## src/rtl/pong_defs.sv

```systemverilog
// ---------------------------------------------------------------------------
// pong_defs -- shared definitions for the pong round controller.
//
// Contents:
//   TICKS_WAIT_DEF  default number of tick pulses in the pre-serve wait
//                   (364 x 11 ms, roughly 4 s)
//   WIN_SCORE_DEF   default score that ends a game
//   SCORE_W         width of each player's score
//   round_state_e   round FSM state encoding, also driven out on the debug
//                   state port (IDLE=0, WAIT=1, SERVE=2, PLAY=3, OVER=4)
//   cnt_width()     counter width for a modulus, at least 1 bit
// ---------------------------------------------------------------------------
package pong_defs;

    localparam int TICKS_WAIT_DEF = 364;
    localparam int WIN_SCORE_DEF  = 7;
    localparam int SCORE_W        = 4;

    typedef enum logic [2:0] {
        ST_IDLE  = 3'd0,
        ST_WAIT  = 3'd1,
        ST_SERVE = 3'd2,
        ST_PLAY  = 3'd3,
        ST_OVER  = 3'd4
    } round_state_e;

    // ceil(log2(n)), but never zero bits so TICKS_WAIT = 1 still has a register.
    function automatic int cnt_width(input int n);
        return (n > 1) ? $clog2(n) : 1;
    endfunction

endpackage

```

## src/rtl/score_counter.sv

```systemverilog
// ---------------------------------------------------------------------------
// score_counter -- one player's score.
//
// Clears to zero, increments by one on request and saturates at WIN_SCORE so
// the score can never wrap.
//
// Ports:
//   clk_i    system clock, rising edge
//   rst_i    asynchronous active-high reset, forces the score to 0
//   clr_i    synchronous clear (new game); wins over inc_i
//   inc_i    add one point (ignored once WIN_SCORE is reached)
//   count_o  current score, unsigned
//   reach_o  1 when the next increment will make the score equal WIN_SCORE
// ---------------------------------------------------------------------------
module score_counter
    import pong_defs::*;
#(
    parameter int WIN_SCORE = WIN_SCORE_DEF
) (
    input  logic               clk_i,
    input  logic               rst_i,
    input  logic               clr_i,
    input  logic               inc_i,
    output logic [SCORE_W-1:0] count_o,
    output logic               reach_o
);

    localparam logic [SCORE_W-1:0] WIN  = SCORE_W'(WIN_SCORE);
    localparam logic [SCORE_W-1:0] LAST = SCORE_W'(WIN_SCORE - 1);

    logic [SCORE_W-1:0] count_q;
    logic [SCORE_W-1:0] count_d;

    always_comb begin
        count_d = count_q;
        if (clr_i) begin
            count_d = '0;
        end else if (inc_i && (count_q != WIN)) begin
            count_d = count_q + 1'b1;
        end
    end

    always_ff @(posedge clk_i or posedge rst_i) begin
        if (rst_i) begin
            count_q <= '0;
        end else begin
            count_q <= count_d;
        end
    end

    assign count_o = count_q;
    // Lets the FSM decide OVER in the same cycle as the scoring increment.
    assign reach_o = (count_q == LAST);

endmodule

```

## src/rtl/round_ctrl.sv

```systemverilog
// ---------------------------------------------------------------------------
// round_ctrl -- pong round sequencing: idle, pre-serve wait, serve, play and
// game over, plus both players' scores.
//
// The timebase tick comes from an external tick generator; this block only
// counts tick pulses.
//
// Ports:
//   CLOCK_50     50 MHz system clock, all state on its rising edge
//   reset        asynchronous active-high global reset
//   tick         one-cycle timebase pulse
//   start        one-cycle new-game request (honoured in IDLE/OVER only)
//   pause        level; freezes play and wait timing, blocks start
//   point_left   one-cycle pulse, left player scored
//   point_right  one-cycle pulse, right player scored
//   ball_en      ball motion enable (PLAY and not paused)
//   serve        one-cycle serve pulse (the SERVE state)
//   serve_dir    0 = serve toward right, 1 = toward left
//   score_left   left score
//   score_right  right score
//   game_over    high while in OVER
//   winner       0 = left, 1 = right; meaningful while game_over = 1
//   state        current FSM state encoding (debug/display)
// ---------------------------------------------------------------------------
module round_ctrl
    import pong_defs::*;
#(
    parameter int TICKS_WAIT = TICKS_WAIT_DEF,
    parameter int WIN_SCORE  = WIN_SCORE_DEF
) (
    input  logic               CLOCK_50,
    input  logic               reset,
    input  logic               tick,
    input  logic               start,
    input  logic               pause,
    input  logic               point_left,
    input  logic               point_right,
    output logic               ball_en,
    output logic               serve,
    output logic               serve_dir,
    output logic [SCORE_W-1:0] score_left,
    output logic [SCORE_W-1:0] score_right,
    output logic               game_over,
    output logic               winner,
    output logic [2:0]         state
);

    localparam int             CW       = cnt_width(TICKS_WAIT);
    localparam logic [CW-1:0]  CNT_LAST = CW'(TICKS_WAIT - 1);

    round_state_e  state_q, state_d;
    logic [CW-1:0] cnt_q, cnt_d;
    logic          dir_q, dir_d;
    logic          win_q, win_d;

    logic          clr_scores;
    logic          inc_left;
    logic          inc_right;
    logic          reach_left;
    logic          reach_right;

    // ---------------------------------------------------------------
    // State register (plus the datapath registers the FSM steers)
    // ---------------------------------------------------------------
    always_ff @(posedge CLOCK_50 or posedge reset) begin
        if (reset) begin
            state_q <= ST_IDLE;
            cnt_q   <= '0;
            dir_q   <= 1'b0;
            win_q   <= 1'b0;
        end else begin
            state_q <= state_d;
            cnt_q   <= cnt_d;
            dir_q   <= dir_d;
            win_q   <= win_d;
        end
    end

    // ---------------------------------------------------------------
    // Next-state logic
    // ---------------------------------------------------------------
    always_comb begin
        state_d    = state_q;
        cnt_d      = cnt_q;
        dir_d      = dir_q;
        win_d      = win_q;
        clr_scores = 1'b0;
        inc_left   = 1'b0;
        inc_right  = 1'b0;

        case (state_q)
            ST_IDLE, ST_OVER: begin
                if (start && !pause) begin
                    clr_scores = 1'b1;
                    cnt_d      = '0;
                    dir_d      = 1'b0;
                    state_d    = ST_WAIT;
                end
            end

            ST_WAIT: begin
                if (tick && !pause) begin
                    if (cnt_q == CNT_LAST) begin
                        cnt_d   = '0;
                        state_d = ST_SERVE;
                    end else begin
                        cnt_d = cnt_q + 1'b1;
                    end
                end
            end

            // Serve is a single-cycle state and is not held by pause.
            ST_SERVE: begin
                state_d = ST_PLAY;
            end

            ST_PLAY: begin
                if (!pause) begin
                    if (point_left && point_right) begin
                        // Simultaneous points cancel: replay the rally.
                        state_d = ST_WAIT;
                    end else if (point_left) begin
                        inc_left = 1'b1;
                        dir_d    = 1'b1;
                        if (reach_left) begin
                            win_d   = 1'b0;
                            state_d = ST_OVER;
                        end else begin
                            state_d = ST_WAIT;
                        end
                    end else if (point_right) begin
                        inc_right = 1'b1;
                        dir_d     = 1'b0;
                        if (reach_right) begin
                            win_d   = 1'b1;
                            state_d = ST_OVER;
                        end else begin
                            state_d = ST_WAIT;
                        end
                    end
                end
            end

            default: begin
                state_d = ST_IDLE;
            end
        endcase
    end

    // ---------------------------------------------------------------
    // Output decode
    // ---------------------------------------------------------------
    always_comb begin
        serve     = (state_q == ST_SERVE);
        ball_en   = (state_q == ST_PLAY) && !pause;
        game_over = (state_q == ST_OVER);
        state     = state_q;
    end

    assign serve_dir = dir_q;
    assign winner    = win_q;

    // ---------------------------------------------------------------
    // Score counters
    // ---------------------------------------------------------------
    score_counter #(
        .WIN_SCORE (WIN_SCORE)
    ) u_score_left (
        .clk_i   (CLOCK_50),
        .rst_i   (reset),
        .clr_i   (clr_scores),
        .inc_i   (inc_left),
        .count_o (score_left),
        .reach_o (reach_left)
    );

    score_counter #(
        .WIN_SCORE (WIN_SCORE)
    ) u_score_right (
        .clk_i   (CLOCK_50),
        .rst_i   (reset),
        .clr_i   (clr_scores),
        .inc_i   (inc_right),
        .count_o (score_right),
        .reach_o (reach_right)
    );

endmodule

```

## config.mk

```make
export PLATFORM = asap7
export DESIGN_NAME = round_ctrl
export DESIGN_NICKNAME = d
export VERILOG_FILES = /design/src/rtl/pong_defs.sv /design/src/rtl/score_counter.sv /design/src/rtl/round_ctrl.sv
export SDC_FILE = /design/constraint.sdc
export NUM_CORES = 1
export LEC_CHECK = 0
export ABC_CLOCK_PERIOD_IN_PS = 280
export BUFFER_PORTS_ARGS = -buffer_cell BUFx2_ASAP7_75t_R
export CAP_MARGIN = 30
export CELL_PAD_IN_SITES_DETAIL_PLACEMENT = 1
export CELL_PAD_IN_SITES_GLOBAL_PLACEMENT = 1
export CORE_MARGIN = 1.2
export CORE_UTILIZATION = 46
export CORNER = TC
export CTS_BUF_LIST = BUFx8_ASAP7_75t_R
export DETAILED_ROUTE_END_ITERATION = 6
export PLACE_DENSITY = 0.9
export SYNTH_ARGS = -nofsm -noshare
export SYNTH_HDL_FRONTEND = slang
export SYNTH_SLANG_ARGS = --single-unit
export TNS_END_PERCENT = 100
```

## constraint.sdc

```tcl
# times in ps, capacitances in fF
create_clock -name CLOCK_50 -period 280 [get_ports CLOCK_50]
set_input_delay 56 -clock CLOCK_50 [delete_from_list [all_inputs] [get_ports CLOCK_50]]
set_output_delay 56 -clock CLOCK_50 [all_outputs]
set_load 5 [all_outputs]
```

== Word-level counts from Yosys, hierarchy flattened ==
Cells that the tools add are included.

* Register bits: 22
* Bits of input ports: 7
* Output and inout port bits: 16
* Logic and storage cells: 86

* $add $sub $neg: 3
* Eq/ne operators: 17
* Muxes and demuxes: 39
* Bitwise gates (word level): 2
* Reductions and logical operators: 19

{| class="wikitable"
|+ Operators with widths
! kind !! count
|-
| $mux W3 || 9
|-
| $mux W9 || 3
|-
| $mux W1 || 20
|-
| $pmux W9 S2 || 1
|-
| $mux W4 || 4
|-
| $pmux W3 S4 || 1
|-
| $reduce_bool A2 Y1 || 6
|-
| $ne A2 B2 Y1 const B || 5
|-
| $reduce_and A5 Y1 || 2
|-
| $add A9 B1 Y9 const B || 1
|-
| $eq A9 B9 Y1 const B || 1
|-
| $add A4 B1 Y4 const B || 2
|-
| $eq A4 B3 Y1 const B || 2
|-
| $ne A4 B3 Y1 const B || 2
|-
| $eq A3 B2 Y1 const B || 2
|-
| $logic_and A1 B1 Y1 || 6
|-
| $reduce_and A6 Y1 || 1
|-
| $ne A4 B4 Y1 const B || 1
|-
| $eq A3 B1 Y1 const B || 1
|-
| $eq A3 B3 Y1 const B || 1
|-
| $logic_not A3 Y1 || 1
|-
| $ne A3 B3 Y1 const B || 1
|-
| $reduce_and A3 Y1 || 1
|-
| $ne A2 B1 Y1 const B || 1
|-
| 4 further kinds || 5
|}

== Logic depth before layout (Yosys ltp) ==
Gate-level depths: netlist of the first run.

* Word-level depth: 8
* Gate-level depth with buffers: 6
* Mapped depth without buffers: 5

== Modules after synthesis ==
Synthesis of the first run repeated with hierarchy kept, for this count alone.

* Cell total of the unflattened synthesis: 155
* Area, all modules: 20.689 µm²

{| class="wikitable"
|+ By module, submodules not included
! module !! times used !! cells an instance !! area each (µm²)
|-
| round_ctrl || 1 || 105 || 14.128
|-
| score_counter || 2 || 25 || 3.280
|}

== Worst setup path after synthesis of the first run ==
Ideal clock, no wire load.

* Kind: flip-flop to flip-flop
* Start: register state_q[2] (netlist: state[2])
* End: register u_score_right.count_q[0] (netlist: u_score_right.count_o[0])
* Library setup time: 8.5 ps
* Arrival: 264.7 ps
* Required time: 271.5 ps
* Slack: 6.8 ps
* Stages on the path, launching flop included: 6
* Clock period less this slack: 273.2 ps
* Cells stage by stage: DFFASRHQNx1 > INVx3 > OR4x1 > OR4x1 > AO21x1 > OA211x2

* Cells in the longest elaborated chain, start to end: 4

{| class="wikitable"
|+ RTL lines
! item !! RTL line !! text
|-
| from (decl) || round_ctrl.sv:51 || <nowiki>round_state_e state_q, state_d;</nowiki>
|-
| from (signal assigned) || round_ctrl.sv:72 || <nowiki>state_q <= state_d;</nowiki>
|-
| $eq A3 B3 Y1 (tied with other cells) || round_ctrl.sv:91 || <nowiki>case (state_q)</nowiki>
|-
| $reduce_or A2 Y1 / $mux W1 (equally long branches) || round_ctrl.sv:91 ||
|-
| $mux W1 / $logic_and A1 B1 Y1 (equally long branches) || round_ctrl.sv:91, score_counter.sv:38 ||
|-
| $mux W4 / $reduce_bool A2 Y1 (equally long branches) || n/a ||
|-
| to (signal assigned) || score_counter.sv:47 || <nowiki>count_q <= count_d;</nowiki>
|-
| to (decl) || score_counter.sv:31 || <nowiki>logic [SCORE_W-1:0] count_q;</nowiki>
|}

Parallel ways exist; a longest one is shown, timed or not.
A chain may end at the register's enable or synchronous reset.

== Final worst setup path of the first run ==
* Start: register state_q[1] (netlist: state[1])
* End: output game_over

* Cells in the longest elaborated chain, start to end: 1

{| class="wikitable"
|+ RTL lines
! item !! RTL line !! text
|-
| $eq A3 B3 Y1 || round_ctrl.sv:156 || <nowiki>game_over = (state_q == ST_OVER);</nowiki>
|-
| to (decl) || round_ctrl.sv:43 || <nowiki>output logic game_over,</nowiki>
|}

Every way passes these cells.

==> results.json, run 1 <==
{
  "p_seq_frac": 0.310,
  "fin_cells": 239,
  "irDropWorstVdd_v": 0.005776,
  "die-height_um": 8.749,
  "initial_core_util": 0.4984,
  "dpl.cell_count": 227,
  "switching_share": 0.4231,
  "setup_tns_ps": 0,
  "worstPathRequired_ps": 224,
  "critical_path.endpoint_type": "output pin",
  "cts_max_path_buffers": 2,
  "holdWs_ps": 31.48,
  "dieArea_um2": 76.55,
  "n_fill_cell": 302,
  "io_pins": 23,
  "grt_pass1_vias": 1467,
  "postSynthCellCount": 136,
  "worstPathArrival_ps": 219,
  "hold_viol": 0,
  "yosysWarnings": 1,
  "insertion_delay_ps": 45,
  "hp-class": "in2reg",
  "combPwrFrac": 0.555,
  "clock_skew_ps": 1.725,
  "p_clk_frac": 0.135,
  "dp_worst_setup_slack_ps": 10.59,
  "coreArea_um2": 37.21,
  "ys_ff_latch": 22,
  "slew_viol_final": 0,
  "period_share": 0.9814,
  "cts_sinks": 22,
  "multi_input_area_um2": 8.923,
  "m2_length_um": 164,
  "netlist_area_um2": 18.55,
  "p_int_w": 0.0002800,
  "slew_headroom": 0.4063,
  "gp_congestion": 0.4933,
  "synthArstFlopShare": 1.000,
  "power.static_leakage_nw": 17.88,
  "ys_seq_area_frac": 0.4497,
  "area_growth_pct": 30.27,
  "critPathKind": "reg2out",
  "num_vias": 1509,
  "synth_cell_type_count": 24,
  "fp.dieW_um": 8.749,
  "avgRoutedWirePerCell_um": 1.837,
  "powerDensity_mw_per_mm2": 20090,
  "cts_tree": "done",
  "numPortBuffers": 22,
  "fmax_mhz": 3639,
  "regArea_um2": 8.340,
  "nNetsFinal": 204,
  "path_clk_slew_ps": 16,
  "wl_um": 439,
  "rows": 22,
  "utilization": 0.6493,
  "postRouteAntennaNets": 0,
  "dr_wl_m3_um": 228,
  "setup_viol": 0,
  "avgSynthCellArea_um2": 0.1364,
  "outcome": "completed",
  "maxCapViolCount": 0,
  "yosys_most_used_dff": "DFFASRHQNx1",
  "dr.first_iter.drc_count": 19,
  "crit_path_start_kind": "flop",
  "via_per_inst": 6.314,
  "crit_fanout": 4,
  "antennaDiodeCount": 0,
  "gr-total-overflow": 0,
  "timing.final.ws_setup_ps": 5.204,
  "place_hpwl_um": 309.7,
  "dr.pass1.iters": 2,
  "drc_errors": 0,
  "min_period_ps": 274.8,
  "cts_made_buffers": 3,
  "root_buffer": "BUFx8",
  "grt_pass1_wl_um": 698,
  "drive_gt1_frac": 0.3436,
  "grt.total_usage": 0.06945,
  "m4_wirelength_um": 31,
  "grt_max_degree": 23,
  "power_switching_w": 0.0002053,
  "tightest_slew_ps": 190.0,
  "cts_htree_levels": 1
}
-- cells in the mapped netlist (all sizes together), types with 2 or more instances --
cell | count | area share
OA21 | 4 | 0.022
XOR2 | 4 | 0.035
INV | 22 | 0.053
OR4 | 6 | 0.033
OA211 | 4 | 0.025
OAI21 | 8 | 0.050
NAND2 | 8 | 0.038
DFFASRHQN | 22 | 0.45
OR3 | 7 | 0.033
BUF | 4 | 0.017
AND4 | 3 | 0.017
OR2 | 4 | 0.019
AND3 | 11 | 0.052
AO21 | 10 | 0.047
OR5 | 4 | 0.025
AND2 | 5 | 0.024
NOR2 | 4 | 0.019
NOR3 | 2 | 0.017
-- cell type report --
type | instances | area share
Multi-Input combinational cell | 87 | 0.3693
Sequential cell | 22 | 0.3452
Timing Repair Buffer | 39 | 0.1291
Tap cell | 44 | 0.05311
Inverter | 22 | 0.04164
Tie cell | 22 | 0.03983
Clock buffer | 3 | 0.02173
-- kinds of logic after synthesis --
logic type	Yosys count	share of synthesized area
buf+inv	26	0.06997
xor+xnor	5	0.04324
other cells	1	0.002358
flops	22	0.4497
compound gates	28	0.1588
simple gates	54	0.2759
-- cell usage in the layout (no fill, tap or decap), types with 4 or more instances in the layout --
cell type and count:
AND2x2 5, DFFASRHQNx1 22, OAI21x1 8, NAND2x1 7, OR4x1 6, BUFx2 20, AO21x1 10, OR3x1 7
OA211x2 4, AND3x1 11, XOR2x2 4, OR2x2 4, NOR2x1 4, TIEHIx1 22, OR5x1 4, BUFx3 19
OA21x2 4, INVx1 20
-- power by group through the flow --
stage / Sequential [W] / Combinational, W / Clock, W
2_1_floorplan: 0.000150 / 0.000192 / 0
3_3_place_gp: 0.000157 / 0.000237 / 0
3_5_place_dp: 0.000158 / 0.000241 / 0
4_1_cts: 0.000150 / 0.000259 / 0.0000660
5_1_grt: 0.000153 / 0.000283 / 0.0000687
6_report: 0.000151 / 0.000269 / 0.0000653
-- worst paths after layout --
check,start,endpoint,slack (ps),cells after the start
min in group asynchronous,reset,u_score_right.count_o[2],55,2
worst max register to register,cnt_q[0],cnt_q[8],12,5
worst max-delay path,state[1],game_over,5,5
worst min-delay path,point_left,winner,31,2
worst min register to register,winner,winner,61,1
max in group asynchronous,reset,u_score_left.count_o[0],192,2
-- what timing repair did --
item | in CTS | in global routing
endpoints found under the setup margin | 1 | 3
hold buffers | 0 | 0
setup buffers | 4 | 5
pin swaps | 0 | 1
gates resized for setup | 2 | 2
-- through the flow --
stage	area [um2]	total power (W)
3_5_place_dp	22.74	0.0003991
2_1_floorplan	19.46	0.0003413
4_1_cts	23.65	0.0004749
6_report	24.16	0.0004853
5_1_grt	24.16	0.0005046
3_3_place_gp	22.74	0.0003939
-- state kept, by name (all words and copies together) (netlist names) --
| register | flops |
|---|---|
| u_score_left.count_o | 4 |
| serve_dir | 1 |
| cnt_q | 9 |
| u_score_right.count_o | 4 |
| winner | 1 |
| state | 3 |
-- routing by layer --
layer	GRT usage	part of all wire	vias up
M7	0	0	-
M6	0	0	0
M5	0.02548	0.034	0
M4	0.02023	0.071	16
M3	0.1433	0.52	90
M2	0.1489	0.37	843
M1	-	-	560
-- worst max-delay path, stage by stage, from the launching register on --
cell and delay, ps:
DFFASRHQNx1 66, BUFx3 28, BUFx3 23, NAND2x2 16, NOR2x1 11, BUFx2 28
Note: power is estimated with default switching activity, not from simulation.
==> run 2: changes to the inputs <==
Settings changed: PLACE_DENSITY 0.9 to 0.88.
==> run 2 against run 1 <==
- global-route usage is 0.53 points lower
- largest power group unchanged
- critical path type unchanged
- worst hold slack better by 0.55 ps
- register-to-register slack worse by 5 ps
- sequential share of layout area is 0.29 points higher
- power is 0.69% higher
- via count is 3.5% lower
==> results.json, run 2 (same netlist as run 1, synthesis figures left out) <==
{
  "total_power_w": 0.0004887,
  "final_cell_mix": "DFFASRHQNx1 (22), TIEHIx1 (22), INVx1 (21), BUFx2 (21), BUFx3 (14)",
  "crit_path_start_kind": "flop",
  "m4_wirelength_um": 30,
  "cts_max_path_buffers": 2,
  "postRouteAntennaNets": 0,
  "insertion_delay_ps": 45,
  "hold_viol": 0,
  "slew_headroom": 0.4215,
  "numPortBuffers": 22,
  "via_per_inst": 6.169,
  "reg2reg_to": "cnt_q[3]",
  "cts_sinks": 22,
  "initial_core_util": 0.4984,
  "root_buffer": "BUFx8",
  "m2_length_um": 155,
  "tightest_slew_ps": 185.1,
  "grt_pass1_vias": 1422,
  "avgRoutedWirePerCell_um": 1.678,
  "fp.dieW_um": 8.749,
  "critPathKind": "reg2out",
  "largest_reg_flops": 9,
  "largest_register": "cnt_q",
  "num_vias": 1456,
  "area_growth_pct": 29.16,
  "hold_start": "point_left",
  "gr-total-overflow": 0,
  "antennaDiodeCount": 0,
  "period_share": 0.9747,
  "dieArea_um2": 76.55,
  "setup_viol": 0,
  "grt_pass1_wl_um": 654,
  "gp_congestion": 0.4904,
  "drc_errors": 0,
  "place_hpwl_um": 301.4,
  "power.static_leakage_nw": 17.32,
  "drive_gt1_frac": 0.3281,
  "r2r-start": "state[2]",
  "io_pins": 23,
  "irDropWorstVdd_v": 0.005318,
  "grt_max_degree": 23,
  "setup_tns_ps": 0,
  "coreArea_um2": 37.21,
  "worstPathRequired_ps": 224,
  "min_period_ps": 272.9,
  "rr_worst_depth": 6,
  "dr_wl_m3_um": 200,
  "powerDensity_mw_per_mm2": 20400,
  "crit_fanout": 5,
  "outcome": "completed",
  "wl_um": 396,
  "cts_made_buffers": 3,
  "cts_tree": "done",
  "dr.pass1.iters": 3,
  "rrSetupSlack_ps": 7,
  "worstPathArrival_ps": 217,
  "hp-class": "in2reg",
  "nNetsFinal": 200,
  "clock_skew_ps": 2.175,
  "rsz0062_at_grt": "yes",
  "die-height_um": 8.749,
  "maxCapViolCount": 0,
  "top_layer_used": "M5",
  "dr.first_iter.drc_count": 36,
  "grt.total_usage": 0.06413,
  "hold_depth": 2,
  "utilization": 0.6438,
  "cts_htree_levels": 1,
  "critical_path.endpoint_type": "output pin",
  "fmax_mhz": 3664,
  "path_clk_slew_ps": 16,
  "rows": 22,
  "hold_end": "winner",
  "slew_viol_final": 0
}
[run 2: cell count changes in the layout (fill, tap and decap cells not counted)]
cell / delta
BUFx2: +1
BUFx3: -5
BUFx8: +1
INVx1: +1
INVx2: -1
[run 2: report_power, final]
part	switching, W	leakage [nW]	total, W	internal [W]
Clock	0.0000287	0.955	0.0000771	0.0000484
Combinational	0.000142	12.9	0.000260	0.000118
Sequential	0.0000300	3.44	0.000152	0.000122
Total	0.000201	17.3	0.000489	0.000288
[run 2: layout make-up]
type                    instances  area, um2
clock buffers                   4     0.6998
tie cells                      22     0.9623
inverters                      22     0.9914
well taps                      44      1.283
multi-input cells              87      8.923
fillers                       299      13.25
flip-flops and latches         22      8.340
repair buffers                 35      2.756
[run 2: through the flow]
stage | cell area, um2 | setup slack (ps) | cells | hold WS, ps
after detailed placement | 22.74 | 5.621 | 227 | 60.29
after floorplan | 19.46 | 6.782 | 157 | 57.68
after CTS | 23.71 | 1.961 | 234 | 30.53
after global placement | 22.74 | 11.95 | 227 | 60.02
after global routing | 23.95 | -0.04820 | 236 | 31.35
final | 23.95 | 7.089 | 236 | 32.03
[run 2: how the worst max path moves through the flow]
stage	startpoint	endpoint	slack, ps	depth (start not counted)
global route	state[1]	serve	-0.05	3
CTS	state[1]	game_over	2	4
finish	state[1]	serve	7	3
global placement	state[2]	u_score_right.count_o[0]	12	5
floorplan	state[2]	u_score_right.count_o[0]	7	5
detailed placement	state[2]	u_score_right.count_o[0]	6	5
[run 2: metal layers]
layer | global-route usage | vias to the layer above
M6 | 0 | 0
M5 | 0.01662 | 0
M3 | 0.1326 | 70
M4 | 0.01757 | 13
M2 | 0.1440 | 820
M1 | - | 553
M7 | 0 | -
[run 2: worst max-delay path, cell delays in order, from the launching register on]
cell,delay (ps)
DFFASRHQNx1,76
INVx1,27
AND3x1,36
BUFx2,32
[run 2: what timing repair did]
| action | 4_1_cts | 5_1_grt |
|---|---|---|
| gates resized for setup | 0 | 2 |
| setup buffers | 3 | 2 |
| hold buffers | 0 | 0 |
| setup endpoints to repair | 2 | 4 |
| pin swaps | 1 | 2 |
==> run 3: changes to the inputs <==
Settings changed: CELL_PAD_IN_SITES_GLOBAL_PLACEMENT 1 to 2, CORE_UTILIZATION 46 to 39, PLACE_DENSITY 0.88 to 0.89, SYNTH_HIERARCHICAL set to 1, SYNTH_MINIMUM_KEEP_SIZE set to 0.
==> run 3 against run 2 <==
- the run now ends with negative setup slack unresolved
- sequential share of layout area is 4.5 points lower
- power is 17% higher
- combinational power is 31% higher
- fmax is 4.2% lower
- sequential cell count stayed put
- first-iteration DRC count is 120% higher
- routed wire length is 23% higher
- core utilization is 10 points lower
- worst setup slack worse by 12 ps
- die area is 22% higher
- sequential power is 8% higher
==> results.json, run 3 <==
{
  "postSynthCellCount": 155,
  "synthTopCellsByArea": "DFFASRHQNx1 (40%), AND3x1 (5.9%), OA21x2 (4.9%)",
  "synthTopCellsByCount": "DFFASRHQNx1 (22), INVx1 (20), AND3x1 (14), NAND2x1 (11), OA21x2 (10)",
  "timing.final.ws_setup_ps": -4.875,
  "m4_usage": 0.01879,
  "gr-max-usage-layer": "M3",
  "slew_headroom": 0.6020,
  "largest_register": "cnt_q",
  "cts_made_buffers": 3,
  "ys_seq_area_frac": 0.4031,
  "num_vias": 1677,
  "cts_max_path_buffers": 2,
  "outcome": "complete, but fails checks",
  "irDropWorstVdd_v": 0.003668,
  "powerDensity_mw_per_mm2": 20680,
  "place_hpwl_um": 392.6,
  "drc_errors": 0,
  "multi_input_area_um2": 10.26,
  "yosysWarnings": 34,
  "min_period_ps": 284.9,
  "dr.pass1.iters": 4,
  "gp_congestion": 0.5613,
  "ys_ff_latch": 22,
  "maxCapViolCount": 0,
  "dpl.cell_count": 265,
  "yosys_most_used_dff": "DFFASRHQNx1",
  "setup_viol": 4,
  "fin_cells": 272,
  "synthArstFlopShare": 1.000,
  "hold_viol": 0,
  "critPathKind": "reg2reg",
  "gr-total-overflow": 0,
  "dieArea_um2": 93.76,
  "final_cell_mix": "DFFASRHQNx1 (22), TIEHIx1 (22), INVx1 (20), BUFx3 (20), BUFx2 (19)",
  "root_buffer": "BUFx8",
  "nNetsFinal": 229,
  "n_fill_cell": 393,
  "avgRoutedWirePerCell_um": 1.790,
  "avgSynthCellArea_um2": 0.1335,
  "cts_hold_buffers": 0,
  "worstPathRequired_ps": 321,
  "cts_tree": "done",
  "regArea_um2": 8.340,
  "netlist_area_um2": 20.69,
  "grt_pass1_wl_um": 806,
  "crit_fanout": 5,
  "numPortBuffers": 22,
  "hp-class": "in2async",
  "via_per_inst": 6.165,
  "drive_gt1_frac": 0.4364,
  "use_m3": 0.1480,
  "setup_tns_ps": -9.533,
  "dr.first_iter.drc_count": 79,
  "cts_sinks": 22,
  "postRouteAntennaNets": 0,
  "yosysMostFrequentCell": "DFFASRHQNx1",
  "path_clk_slew_ps": 16,
  "rows": 26,
  "grt_max_degree": 15,
  "cts_htree_levels": 1,
  "tightest_slew_ps": 127.4,
  "grt.total_usage": 0.06877,
  "coreArea_um2": 50.80,
  "clock_skew_ps": 1.498,
  "largest_reg_flops": 9,
  "worstPathArrival_ps": 326,
  "violations": "negative setup slack",
  "fp.dieW_um": 9.683,
  "synth_cell_type_count": 33,
  "slew_viol_final": 0,
  "io_pins": 23,
  "period_share": 1.017,
  "yosys.area.top_type_share": 0.4031,
  "synth_top_cell_by_area": "DFFASRHQNx1",
  "grt_pass1_vias": 1679,
  "fmax_mhz": 3510,
  "wl_um": 487,
  "grt_use_m2": 0.1470,
  "rsz0062_at_grt": "yes",
  "critical_path.endpoint_type": "flop",
  "area_growth_pct": 33.12,
  "antennaDiodeCount": 0,
  "crit_path_start_kind": "flop",
  "die-height_um": 9.683,
  "insertion_delay_ps": 45,
  "initial_core_util": 0.4073,
  "power.static_leakage_nw": 22.50
}
[run 3: final cells by class]
class / instances / area share
Multi-Input combinational cell: 98 / 0.3727
Sequential cell: 22 / 0.3028
Timing Repair Buffer: 48 / 0.1604
Inverter: 27 / 0.05506
Tap cell: 52 / 0.05506
Tie cell: 22 / 0.03494
Clock buffer: 3 / 0.01906
[run 3: cell families after synthesis]
family	share of synthesized area
AOI/OAI and AO/OA	0.2001
xor gates and xnor gates	0.02326
buffers and inverters	0.1064
DFF	0.4031
other	0.006342
and+or+nand+nor	0.2607
[run 3: power breakdown]
part           switching [W]  internal [W]
logic               0.000171      0.000170
clock network      0.0000285     0.0000366
registers          0.0000359      0.000128
total               0.000235      0.000334
[run 3: final timing paths]
check / slack (ps) / end / depth (start not counted) / from
hold / removal: 16 / u_score_right/count_o[2] / 2 / reset
min in group CLOCK_50: 43 / winner / 3 / point_left
hold reg to reg: 58 / winner / 1 / winner
setup reg to reg: -5 / u_score_left/count_o[2] / 8 / state[1]
setup / recovery: -5 / u_score_left/count_o[2] / 8 / state[1]
max in group asynchronous: 212 / cnt_q[1] / 2 / reset
[run 3: metrics by stage]
step / util / area (um2) / hold slack [ps] / power [W] / setup WS (ps)
2_1_floorplan: - / 21.86 / 43.45 / 0.0003955 / -1.250
3_3_place_gp: 0.5169 / 26.26 / 57.91 / 0.0004765 / -6.169
3_5_place_dp: 0.5169 / 26.26 / 58.97 / 0.0004820 / -12.85
4_1_cts: 0.5436 / 27.61 / 16.19 / 0.0005744 / -2.509
5_1_grt: 0.5422 / 27.54 / 15.91 / 0.0005910 / -11.91
6_report: 0.5422 / 27.54 / 15.63 / 0.0005696 / -4.875
[run 3: what timing repair did]
| item | CTS | global route |
|---|---|---|
| pin swaps | 2 | 1 |
| endpoints found under the setup margin | 10 | 8 |
| gates resized for setup | 14 | 2 |
| gates cloned | 0 | 0 |
| hold endpoints to repair | 0 | 0 |
| setup buffers | 5 | 0 |
[run 3: worst max-delay path: stages, from the launching register on]
cell         delay, ps
DFFASRHQNx1         64
BUFx3               27
BUFx4f              21
AND2x2              22
OA211x2             29
AND3x4              32
INVx4               10
OR5x1               37
OA211x2             38
[run 3: routing by layer]
layer / up-vias / wire length, um
M3: 81 / 254
M5: 0 / 12
M1: 641 / -
M7: - / 0
M6: 0 / 0
M4: 16 / 29
M2: 939 / 191
